`config.mk`:
```
export PLATFORM = ihp-sg13g2
export DESIGN_NAME = icache_controller
export DESIGN_NICKNAME = d
export VERILOG_FILES = /design/src/rtl/icache_controller.sv
export SDC_FILE = /design/constraint.sdc
export NUM_CORES = 1
export LEC_CHECK = 0
export BUFFER_PORTS_ARGS = -buffer_cell sg13g2_buf_1
export CORE_ASPECT_RATIO = 1.25
export CORE_UTILIZATION = 40
export CTS_CLUSTER_SIZE = 7
export DETAILED_ROUTE_END_ITERATION = 7
export HOLD_SLACK_MARGIN = 0.1
export MAX_ROUTING_LAYER = Metal4
export PLACE_DENSITY = 0.8
export SETUP_SLACK_MARGIN = 0.3
export SLEW_MARGIN = 20
export SYNTH_ARGS = -nofsm -noshare
export SYNTH_HDL_FRONTEND = slang
export SYNTH_SLANG_ARGS = --single-unit
```
`constraint.sdc`:
```
create_clock -name clk -period 1.45 [get_ports clk]
set_input_delay 0.29 -clock clk [delete_from_list [all_inputs] [get_ports clk]]
set_output_delay 0.29 -clock clk [all_outputs]
set_load 0.02 [all_outputs]
```
`src/rtl/icache_controller.sv`:
```
`timescale 1ns/1ps
`default_nettype none
// ============================================================================
// Module      : icache_controller
// Description : Sequencing FSM for a direct-mapped, one-word-per-line
//               instruction cache. Accepts CPU fetches and probes the storage
//               compare port. On a miss it fetches the word from next-level
//               memory over valid/ready, refills the line and forwards the
//               word to the CPU. Also supports whole-cache flush and keeps
//               saturating hit/miss counters.
// Ports       : clk, reset (sync, active-low)
//               CPU    : cpu_req_valid/cpu_addr/cpu_req_ready,
//                        cpu_resp_valid/cpu_rdata, flush, busy
//               Storage: COMPARE_EN/ADDRESS/HIT/READDATA,
//                        WRITE_ENABLE/WRITE_ADDRESS/WRITEDATA/WRITETAG/WRITEVALID
//               Memory : mem_req_valid/mem_req_ready/mem_addr,
//                        mem_resp_valid/mem_rdata
//               Perf   : hit_count, miss_count
// Revision    : 1.0 - initial release
// ============================================================================
module icache_controller #(
    parameter int ADDR_WIDTH  = 32,
    parameter int DATA_WIDTH  = 32,
    parameter int INDEX_WIDTH = 5,
    parameter int TAG_WIDTH   = ADDR_WIDTH - INDEX_WIDTH,
    parameter int CNT_WIDTH   = 32
) (
    input  logic                  clk,
    input  logic                  reset,
    input  logic                  cpu_req_valid,
    input  logic [ADDR_WIDTH-1:0] cpu_addr,
    output logic                  cpu_req_ready,
    output logic                  cpu_resp_valid,
    output logic [DATA_WIDTH-1:0] cpu_rdata,
    input  logic                  flush,
    output logic                  busy,
    output logic                  COMPARE_EN,
    output logic [ADDR_WIDTH-1:0] ADDRESS,
    input  logic                  HIT,
    input  logic [DATA_WIDTH-1:0] READDATA,
    output logic                  WRITE_ENABLE,
    output logic [ADDR_WIDTH-1:0] WRITE_ADDRESS,
    output logic [DATA_WIDTH-1:0] WRITEDATA,
    output logic [TAG_WIDTH-1:0]  WRITETAG,
    output logic                  WRITEVALID,
    output logic                  mem_req_valid,
    input  logic                  mem_req_ready,
    output logic [ADDR_WIDTH-1:0] mem_addr,
    input  logic                  mem_resp_valid,
    input  logic [DATA_WIDTH-1:0] mem_rdata,
    output logic [CNT_WIDTH-1:0]  hit_count,
    output logic [CNT_WIDTH-1:0]  miss_count
);

    typedef enum logic [2:0] {
        S_IDLE      = 3'd0,
        S_COMPARE   = 3'd1,
        S_MISS_REQ  = 3'd2,
        S_MISS_WAIT = 3'd3,
        S_FLUSH     = 3'd4
    } state_t;

    state_t                 r_state;
    state_t                 w_next_state;
    logic [ADDR_WIDTH-1:0]  r_addr;
    logic [INDEX_WIDTH-1:0] r_flush_idx;
    logic [CNT_WIDTH-1:0]   r_hit_count;
    logic [CNT_WIDTH-1:0]   r_miss_count;

    logic w_accept;
    logic w_hit_event;
    logic w_miss_event;

    // Flush wins over a simultaneous fetch; the fetch is dropped, not queued.
    assign w_accept     = (r_state == S_IDLE) && !flush && cpu_req_valid;
    assign w_hit_event  = (r_state == S_COMPARE) && HIT;
    assign w_miss_event = (r_state == S_COMPARE) && !HIT;

    always_ff @(posedge clk) begin
        if (!reset) begin
            r_state      <= S_IDLE;
            r_addr       <= '0;
            r_flush_idx  <= '0;
            r_hit_count  <= '0;
            r_miss_count <= '0;
        end else begin
            r_state <= w_next_state;
            if (w_accept) begin
                r_addr <= cpu_addr;
            end
            if ((r_state == S_IDLE) && flush) begin
                r_flush_idx <= '0;
            end else if (r_state == S_FLUSH) begin
                // Wraps back to zero on the final line, ready for the next flush.
                r_flush_idx <= r_flush_idx + INDEX_WIDTH'(1);
            end
            if (w_hit_event && (r_hit_count != '1)) begin
                r_hit_count <= r_hit_count + CNT_WIDTH'(1);
            end
            if (w_miss_event && (r_miss_count != '1)) begin
                r_miss_count <= r_miss_count + CNT_WIDTH'(1);
            end
        end
    end

    always_comb begin
        w_next_state   = r_state;
        cpu_req_ready  = 1'b0;
        cpu_resp_valid = 1'b0;
        cpu_rdata      = '0;
        COMPARE_EN     = 1'b0;
        WRITE_ENABLE   = 1'b0;
        WRITE_ADDRESS  = r_addr;
        WRITEDATA      = '0;
        WRITETAG       = '0;
        WRITEVALID     = 1'b0;
        mem_req_valid  = 1'b0;

        case (r_state)
            S_IDLE: begin
                cpu_req_ready = 1'b1;
                if (flush) begin
                    w_next_state = S_FLUSH;
                end else if (cpu_req_valid) begin
                    w_next_state = S_COMPARE;
                end
            end
            S_COMPARE: begin
                COMPARE_EN = 1'b1;
                if (HIT) begin
                    cpu_resp_valid = 1'b1;
                    cpu_rdata      = READDATA;
                    w_next_state   = S_IDLE;
                end else begin
                    w_next_state   = S_MISS_REQ;
                end
            end
            S_MISS_REQ: begin
                mem_req_valid = 1'b1;
                if (mem_req_ready) begin
                    w_next_state = S_MISS_WAIT;
                end
            end
            S_MISS_WAIT: begin
                // Refill and CPU response happen in the same cycle; the word
                // is forwarded straight from memory rather than re-read.
                if (mem_resp_valid) begin
                    WRITE_ENABLE   = 1'b1;
                    WRITEDATA      = mem_rdata;
                    WRITETAG       = r_addr[ADDR_WIDTH-1:INDEX_WIDTH];
                    WRITEVALID     = 1'b1;
                    cpu_resp_valid = 1'b1;
                    cpu_rdata      = mem_rdata;
                    w_next_state   = S_IDLE;
                end
            end
            S_FLUSH: begin
                WRITE_ENABLE  = 1'b1;
                WRITE_ADDRESS = {{TAG_WIDTH{1'b0}}, r_flush_idx};
                if (r_flush_idx == '1) begin
                    w_next_state = S_IDLE;
                end
            end
            default: begin
                w_next_state = S_IDLE;
            end
        endcase
    end

    assign busy       = (r_state != S_IDLE);
    assign ADDRESS    = r_addr;
    assign mem_addr   = r_addr;
    assign hit_count  = r_hit_count;
    assign miss_count = r_miss_count;

endmodule
`default_nettype wire

```
==> flow_summary.toml, run 1 <==
[clock_tree]
clk_latency_ns = 0.30
cts_tree = "done"
clkTransAtPathRegs_ns = 0.03
htreeDepth = 4
ctsRootBufferMaster = "buf_8"
cts_sinks = 104
ctsHoldBuffers = 0
numCtsBuffers = 17
ctsLongestPathBuffers = 2

[floorplan]
rows = 50
die_h_um = 227.3
die_x_um = 188.8
taps = 0
start_util_pct = 40.88
io_pins = 361
design.die.area_um2 = 42920
core_area_um2 = 28940

[min_path]
hold_class = "in2reg"
min_path_cells = 3

[synth]
synth.distinct_cells = 38
synth_area_um2 = 11830
synthSimpleGateAreaFrac_pct = 30.10
synth_area_leaders = "dfrbpq_1 43%, and2_1 11%, mux2_1 9.0%"
synth_compound_area_share_pct = 8.158
post-synth-top-area-cell = "dfrbpq_1"
synth_seq_cells = 104
muxShareOfSynthArea_pct = 9.048
synth_ff_type = "dfrbpq_1"
yosysTopAreaCellShare_pct = 43.06
synth-xor-area-share_pct = 0.9814
yosysSeqAreaShare_pct = 43.06
synth_comb_area_leader = "simple AND/OR/NAND/NOR gates"
ys_warn_count = 1
syn_inst = 789
avgSynthCellArea_um2 = 15.00

[cells_and_area]
multiInputGateArea_um2 = 6267
finalNetCount = 1499
drive_gt1_share_pct = 30.82
fillCellCount = 1329
regArea_um2 = 5164
diodes = 0
final_common_cell = "buf_1"
syn2layout_area_growth_pct = 66.75
mostFrequentLayoutCells = "361 x buf_1, 111 x buf_8, 104 x tiehi"

[sta]
period_needed_ns = 1.560
relSlewSlack_pct = 90.24
drv_fanout = 1
hold_viol_final = 0
fin_skew_ns = 0.004120
hold_slack_ns = 0.1916
setup_viol = 82
layout_setup_ws_ns = -0.1102
fmax_ghz = 0.6410
period_share_pct = 107.6
rsz0062_at_grt = "true"
worst_pin_slew_ns = 0.2447
drv_slew = 0

[setup_path]
reg2reg_depth = 11
arrival_ns = 1.27
crit_required_ns = 1.16
path_class = "reg2out"
end_kind = "output pin"
crit_path_start_kind = "flip-flop"
cp_max_fo = 7

[routing]
dr_wl_metal3_mm = 16.58
routedWlPerCell_um = 28.50
drt-metal2-wl_mm = 21.46
routed_wl_mm = 40.13
first_pass_iters = 5
route.metal4.wl_mm = 2.084
drc_errors = 0
final_antenna_net_count = 0
viasPerCell = 5.550
vias = 7815
first_iter_violations = 695

[outcome]
status = "complete, but fails checks"
violations = "fanout limit, setup timing"

[power]
cellPowerDensity_nw_per_um2 = 375.9
p_total_mw = 7.416
ir_worst_vdd_v = 0.02382
leakage_nw = 769.4

[placed_design]
hpwl_mm = 26.68
gp_congestion = 0.7983
io_buffer_count = 360
dp_worst_setup_slack_ns = 0.01743

[global_route]
grt_util_all_layers_pct = 15.51
antenna_found_initial = 0
grt_pass1_wl_mm = 55.07
grt_start_max_net_pins = 17
grt_pass1_vias = 7387
grt_overflow = 0

[flow_run]
max_cap_viol_count = 0
logic make-up (layout without fill, tap and decap cells):
logic type	Yosys count	in the layout
AOI/OAI and AO/OA	104	104
and+or+nand+nor	370	370
buffers and inverters	143	659
xor gates and xnor gates	8	8
other	1	104
DFF	104	104
muxes	59	59
cell type report:
cell class                      count  share of cell area [%]
Tie cell                          104                   3.826
Multi-Input combinational cell    541                   31.76
Timing Repair Buffer              572                   32.20
Clock buffer                       23                   4.019
Sequential cell                   104                   26.17
Inverter                           56                   1.802
Clock inverter                      8                  0.2207
through the flow:
stage	setup TNS (ns)	instances	area, µm²	utilization [%]
2_1_floorplan	0	892	13110	-
3_3_place_gp	0	1269	15720	54.33
4_1_cts	-2.928	1377	18630	64.38
3_5_place_dp	0	1269	15720	54.33
6_report	-3.612	1408	19730	68.18
5_1_grt	-16.09	1408	19730	68.18
where the power goes:
part           internal, mW  switching [mW]  total [mW]
combinational         0.371           0.417       0.788
sequential             3.97          0.0468        4.01
clock                  1.71           0.898        2.61
flip-flops by register name (all words and copies together) (netlist names):
register / count
r_state: 3
miss_count: 32
ADDRESS: 32
r_flush_idx: 5
hit_count: 32
synth_stat cells (2+ instances only):
master    count
or4_1         7
or2_1         2
buf_4         4
nand3_1      19
nor4_2        4
nand2b_1      6
mux2_1       59
nand3b_1      5
nor4_1       11
xnor2_1       4
xor2_1        4
nor2_1       54
buf_8         2
nor2b_1       2
and4_1        8
inv_1        56
and2_1      143
buf_2        10
nor3_2        3
or3_1        23
dfrbpq_1    104
nor3_1       20
nand4_1      22
a21oi_1      63
and3_1        6
o21ai_1      36
buf_1        71
a221oi_1      2
nand2_1      30
metal layers:
layer	global-route usage, %	part of all wire, %	vias to the layer above
Metal5	-	0	-
Metal4	0.05246	5.2	0
Metal3	16.43	41	315
Metal2	29.75	53	3674
Metal1	-	-	3826
path summary, 6_finish.rpt:
kind / slack (ns) / from / to
worst max-delay path: -0.11 / r_state[2] / WRITETAG[14]
worst min-delay path: 0.19 / mem_req_ready / r_state[0]
worst max register to register: 0.01 / r_state[1] / hit_count[9]
worst min register to register: 0.27 / r_state[2] / r_state[1]
repair_timing:
action	4_1_cts	5_1_grt
resized for setup	281	105
pin swaps	62	40
setup buffers	77	31
gates cloned	0	0
endpoints found under the setup margin	215	232
hold endpoints to repair	0	0
worst max-delay path, stage by stage (launching register included):
cell      delay (ns)
dfrbpq_2        0.19
nand2b_2        0.12
nor2_2          0.09
buf_8           0.11
buf_1           0.10
buf_8           0.08
buf_8           0.07
and2_1          0.10
buf_2           0.11
Note: power is estimated with default switching activity, not from simulation.
==> run 2, diff against run 1 <==
--- a/config.mk
+++ b/config.mk
@@ -5,14 +5,14 @@
 export SDC_FILE = /design/constraint.sdc
 export NUM_CORES = 1
 export LEC_CHECK = 0
-export BUFFER_PORTS_ARGS = -buffer_cell sg13g2_buf_1
 export CORE_ASPECT_RATIO = 1.25
 export CORE_UTILIZATION = 40
 export CTS_CLUSTER_SIZE = 7
 export DETAILED_ROUTE_END_ITERATION = 7
+export DONT_BUFFER_PORTS = 1
 export HOLD_SLACK_MARGIN = 0.1
 export MAX_ROUTING_LAYER = Metal4
-export PLACE_DENSITY = 0.8
+export PLACE_DENSITY = 0.65
 export SETUP_SLACK_MARGIN = 0.3
 export SLEW_MARGIN = 20
 export SYNTH_ARGS = -nofsm -noshare
==> flow_summary.toml, run 2 (synthesis gave the netlist of run 1 again) <==
[outcome]
status = "complete, but fails checks"
violations = "fanout limit, setup timing"

[clock_tree]
ctsLongestPathBuffers = 2
numCtsBuffers = 17
clkTransAtPathRegs_ns = 0.03
cts_sinks = 104
htreeDepth = 4
cts_tree = "done"
ctsRootBufferMaster = "buf_8"
clk_latency_ns = 0.30

[cells_and_area]
fillCellCount = 1499
fin_cells = 1101
finalNetCount = 1192
drive_gt1_share_pct = 35.51
final_common_cell = "buf_1"
syn2layout_area_growth_pct = 45.10
mostFrequentLayoutCells = "141 x buf_1, 104 x tiehi, 81 x and2_2"
fin_area_um2 = 17170
diodes = 0

[power]
ir_worst_vdd_v = 0.005720
clockPowerShare_pct = 36.2
p_sw_mw = 1.248
leakage_nw = 886.9
intPower_mw = 5.922
p_sw_share_pct = 17.41
p_seq_share_pct = 56.7
power_frac_comb_pct = 7.2
cellPowerDensity_nw_per_um2 = 417.7
p_total_mw = 7.171

[routing]
routed_wl_mm = 34.36
viasPerCell = 5.703
routedWlPerCell_um = 31.21
first_pass_iters = 4
drc_errors = 0
dr_wl_metal3_mm = 14.79
final_antenna_net_count = 0
first_iter_violations = 367
vias = 6279
drt-metal2-wl_mm = 18.58
route.metal4.wl_um = 997

[setup_path]
arrival_ns = 1.19
slowest_delay_ns = 0.19
cp_slowest_cell = "dfrbpq_2"
reg2reg_depth = 7
startpoint = "r_state[2]"
crit_required_ns = 1.16
crit_top_cell = "buf_16"
reg2reg_from = "miss_count[10]"
crit_path_start_kind = "flip-flop"
cp_cell_sequence = "nand2b_1, nor2_2, buf_1, buf_2, buf_16, buf_16, and2_2"
end_kind = "output pin"
path_class = "reg2out"
cp_max_fo = 8

[sta]
fin_skew_ns = 0.009553
layout_setup_ws_ns = -0.03125
hold_viol_final = 0
period_needed_ns = 1.481
relSlewSlack_pct = 88.04
worst_pin_slew_ns = 0.2999
setup_viol = 20
fmax_ghz = 0.6751
rsz0062_at_grt = "true"
drv_slew = 0
drv_fanout = 1
period_share_pct = 102.2

[placed_design]
dp_cells = 972
hpwl_mm = 24.52
gp_congestion = 0.8894
dp_worst_setup_slack_ns = 0.03706
io_buffer_count = 0
placed_area_um2 = 13540

[floorplan]
start_util_pct = 40.88
design.die.area_um2 = 42920
rows = 50
io_pins = 361
core_area_um2 = 28940
die_x_um = 188.8
die_h_um = 227.3
taps = 0

[min_path]
min_path_cells = 1
hold_class = "in2reg"
worstHoldStart = "reset"

[global_route]
grt_util_all_layers_pct = 14.09
grt_overflow = 0
antenna_found_initial = 0
grt_pass1_vias = 6196
grt_pass1_wl_mm = 49.01
grt_start_max_net_pins = 53

[flow_run]
max_cap_viol_count = 0
==> run 2: cell count changes in the layout (fill, tap and decap cells not counted), sizes merged <==
cell / before / now
buf: 595 / 280
dlygate4sd3: 0 / 8
==> run 2: power groups by stage <==
stage                     Combinational [mW]  Clock (mW)  Sequential, mW
after floorplan                        0.347           0            4.06
after global placement                 0.361           0            4.10
after detailed placement               0.362           0            4.10
after CTS                              0.455        2.64            4.06
after global routing                   0.556        2.76            4.07
final                                  0.514        2.59            4.06
==> run 2: repair_timing <==
item / in CTS / in global routing
pin swaps: 77 / 61
hold endpoints to repair: 10 / 2
setup endpoints to repair: 215 / 230
setup buffers: 68 / 21
gates resized for setup: 215 / 99
cloned: 0 / 0
hold buffers: 7 / 1
==> run 2: final timing paths <==
check	endpoint	slack [ns]
min	ADDRESS[20]	0.09
max	WRITETAG[16]	-0.03
max reg2reg	miss_count[26]	-0.01
min reg2reg	r_flush_idx[4]	0.33
==> run 2: cell type report <==
| type | instances | area, µm² | share of cell area [%] |
|---|---|---|---|
| clock inverters | 8 | 43.55 | 0.2536 |
| repair buffers | 265 | 3625 | 21.12 |
| multi-input cells | 541 | 6398 | 37.26 |
| inverters | 56 | 401.0 | 2.336 |
| clock buffers | 23 | 792.9 | 4.618 |
| tie cells | 104 | 754.8 | 4.397 |
| flip-flops and latches | 104 | 5153 | 30.01 |
==> run 2: stage by stage <==
stage                     TNS [ns]  util [%]  hold WS, ns
final                      -0.4769     59.32      0.09127
after global routing        -8.817     59.32       0.1147
after floorplan                  0         -       0.2672
after CTS                  -0.2196     56.50       0.1007
after global placement           0     46.77       0.2906
after detailed placement         0     46.77       0.2941
==> run 2: routing by layer <==
layer / GRT usage, % / vias up / part of all wire (%)
Metal1: - / 3219 / -
Metal2: 26.07 / 2900 / 54
Metal3: 15.34 / 160 / 43
Metal4: 0.4721 / 0 / 2.9
Metal5: - / - / 0
==> run 2: critical path, delay by kind of cell (launching register included) <==
kind                   cells  cell delay (ns)
AND/OR/NAND/NOR            3             0.34
flip-flops                 1             0.19
buffers and inverters      4             0.35
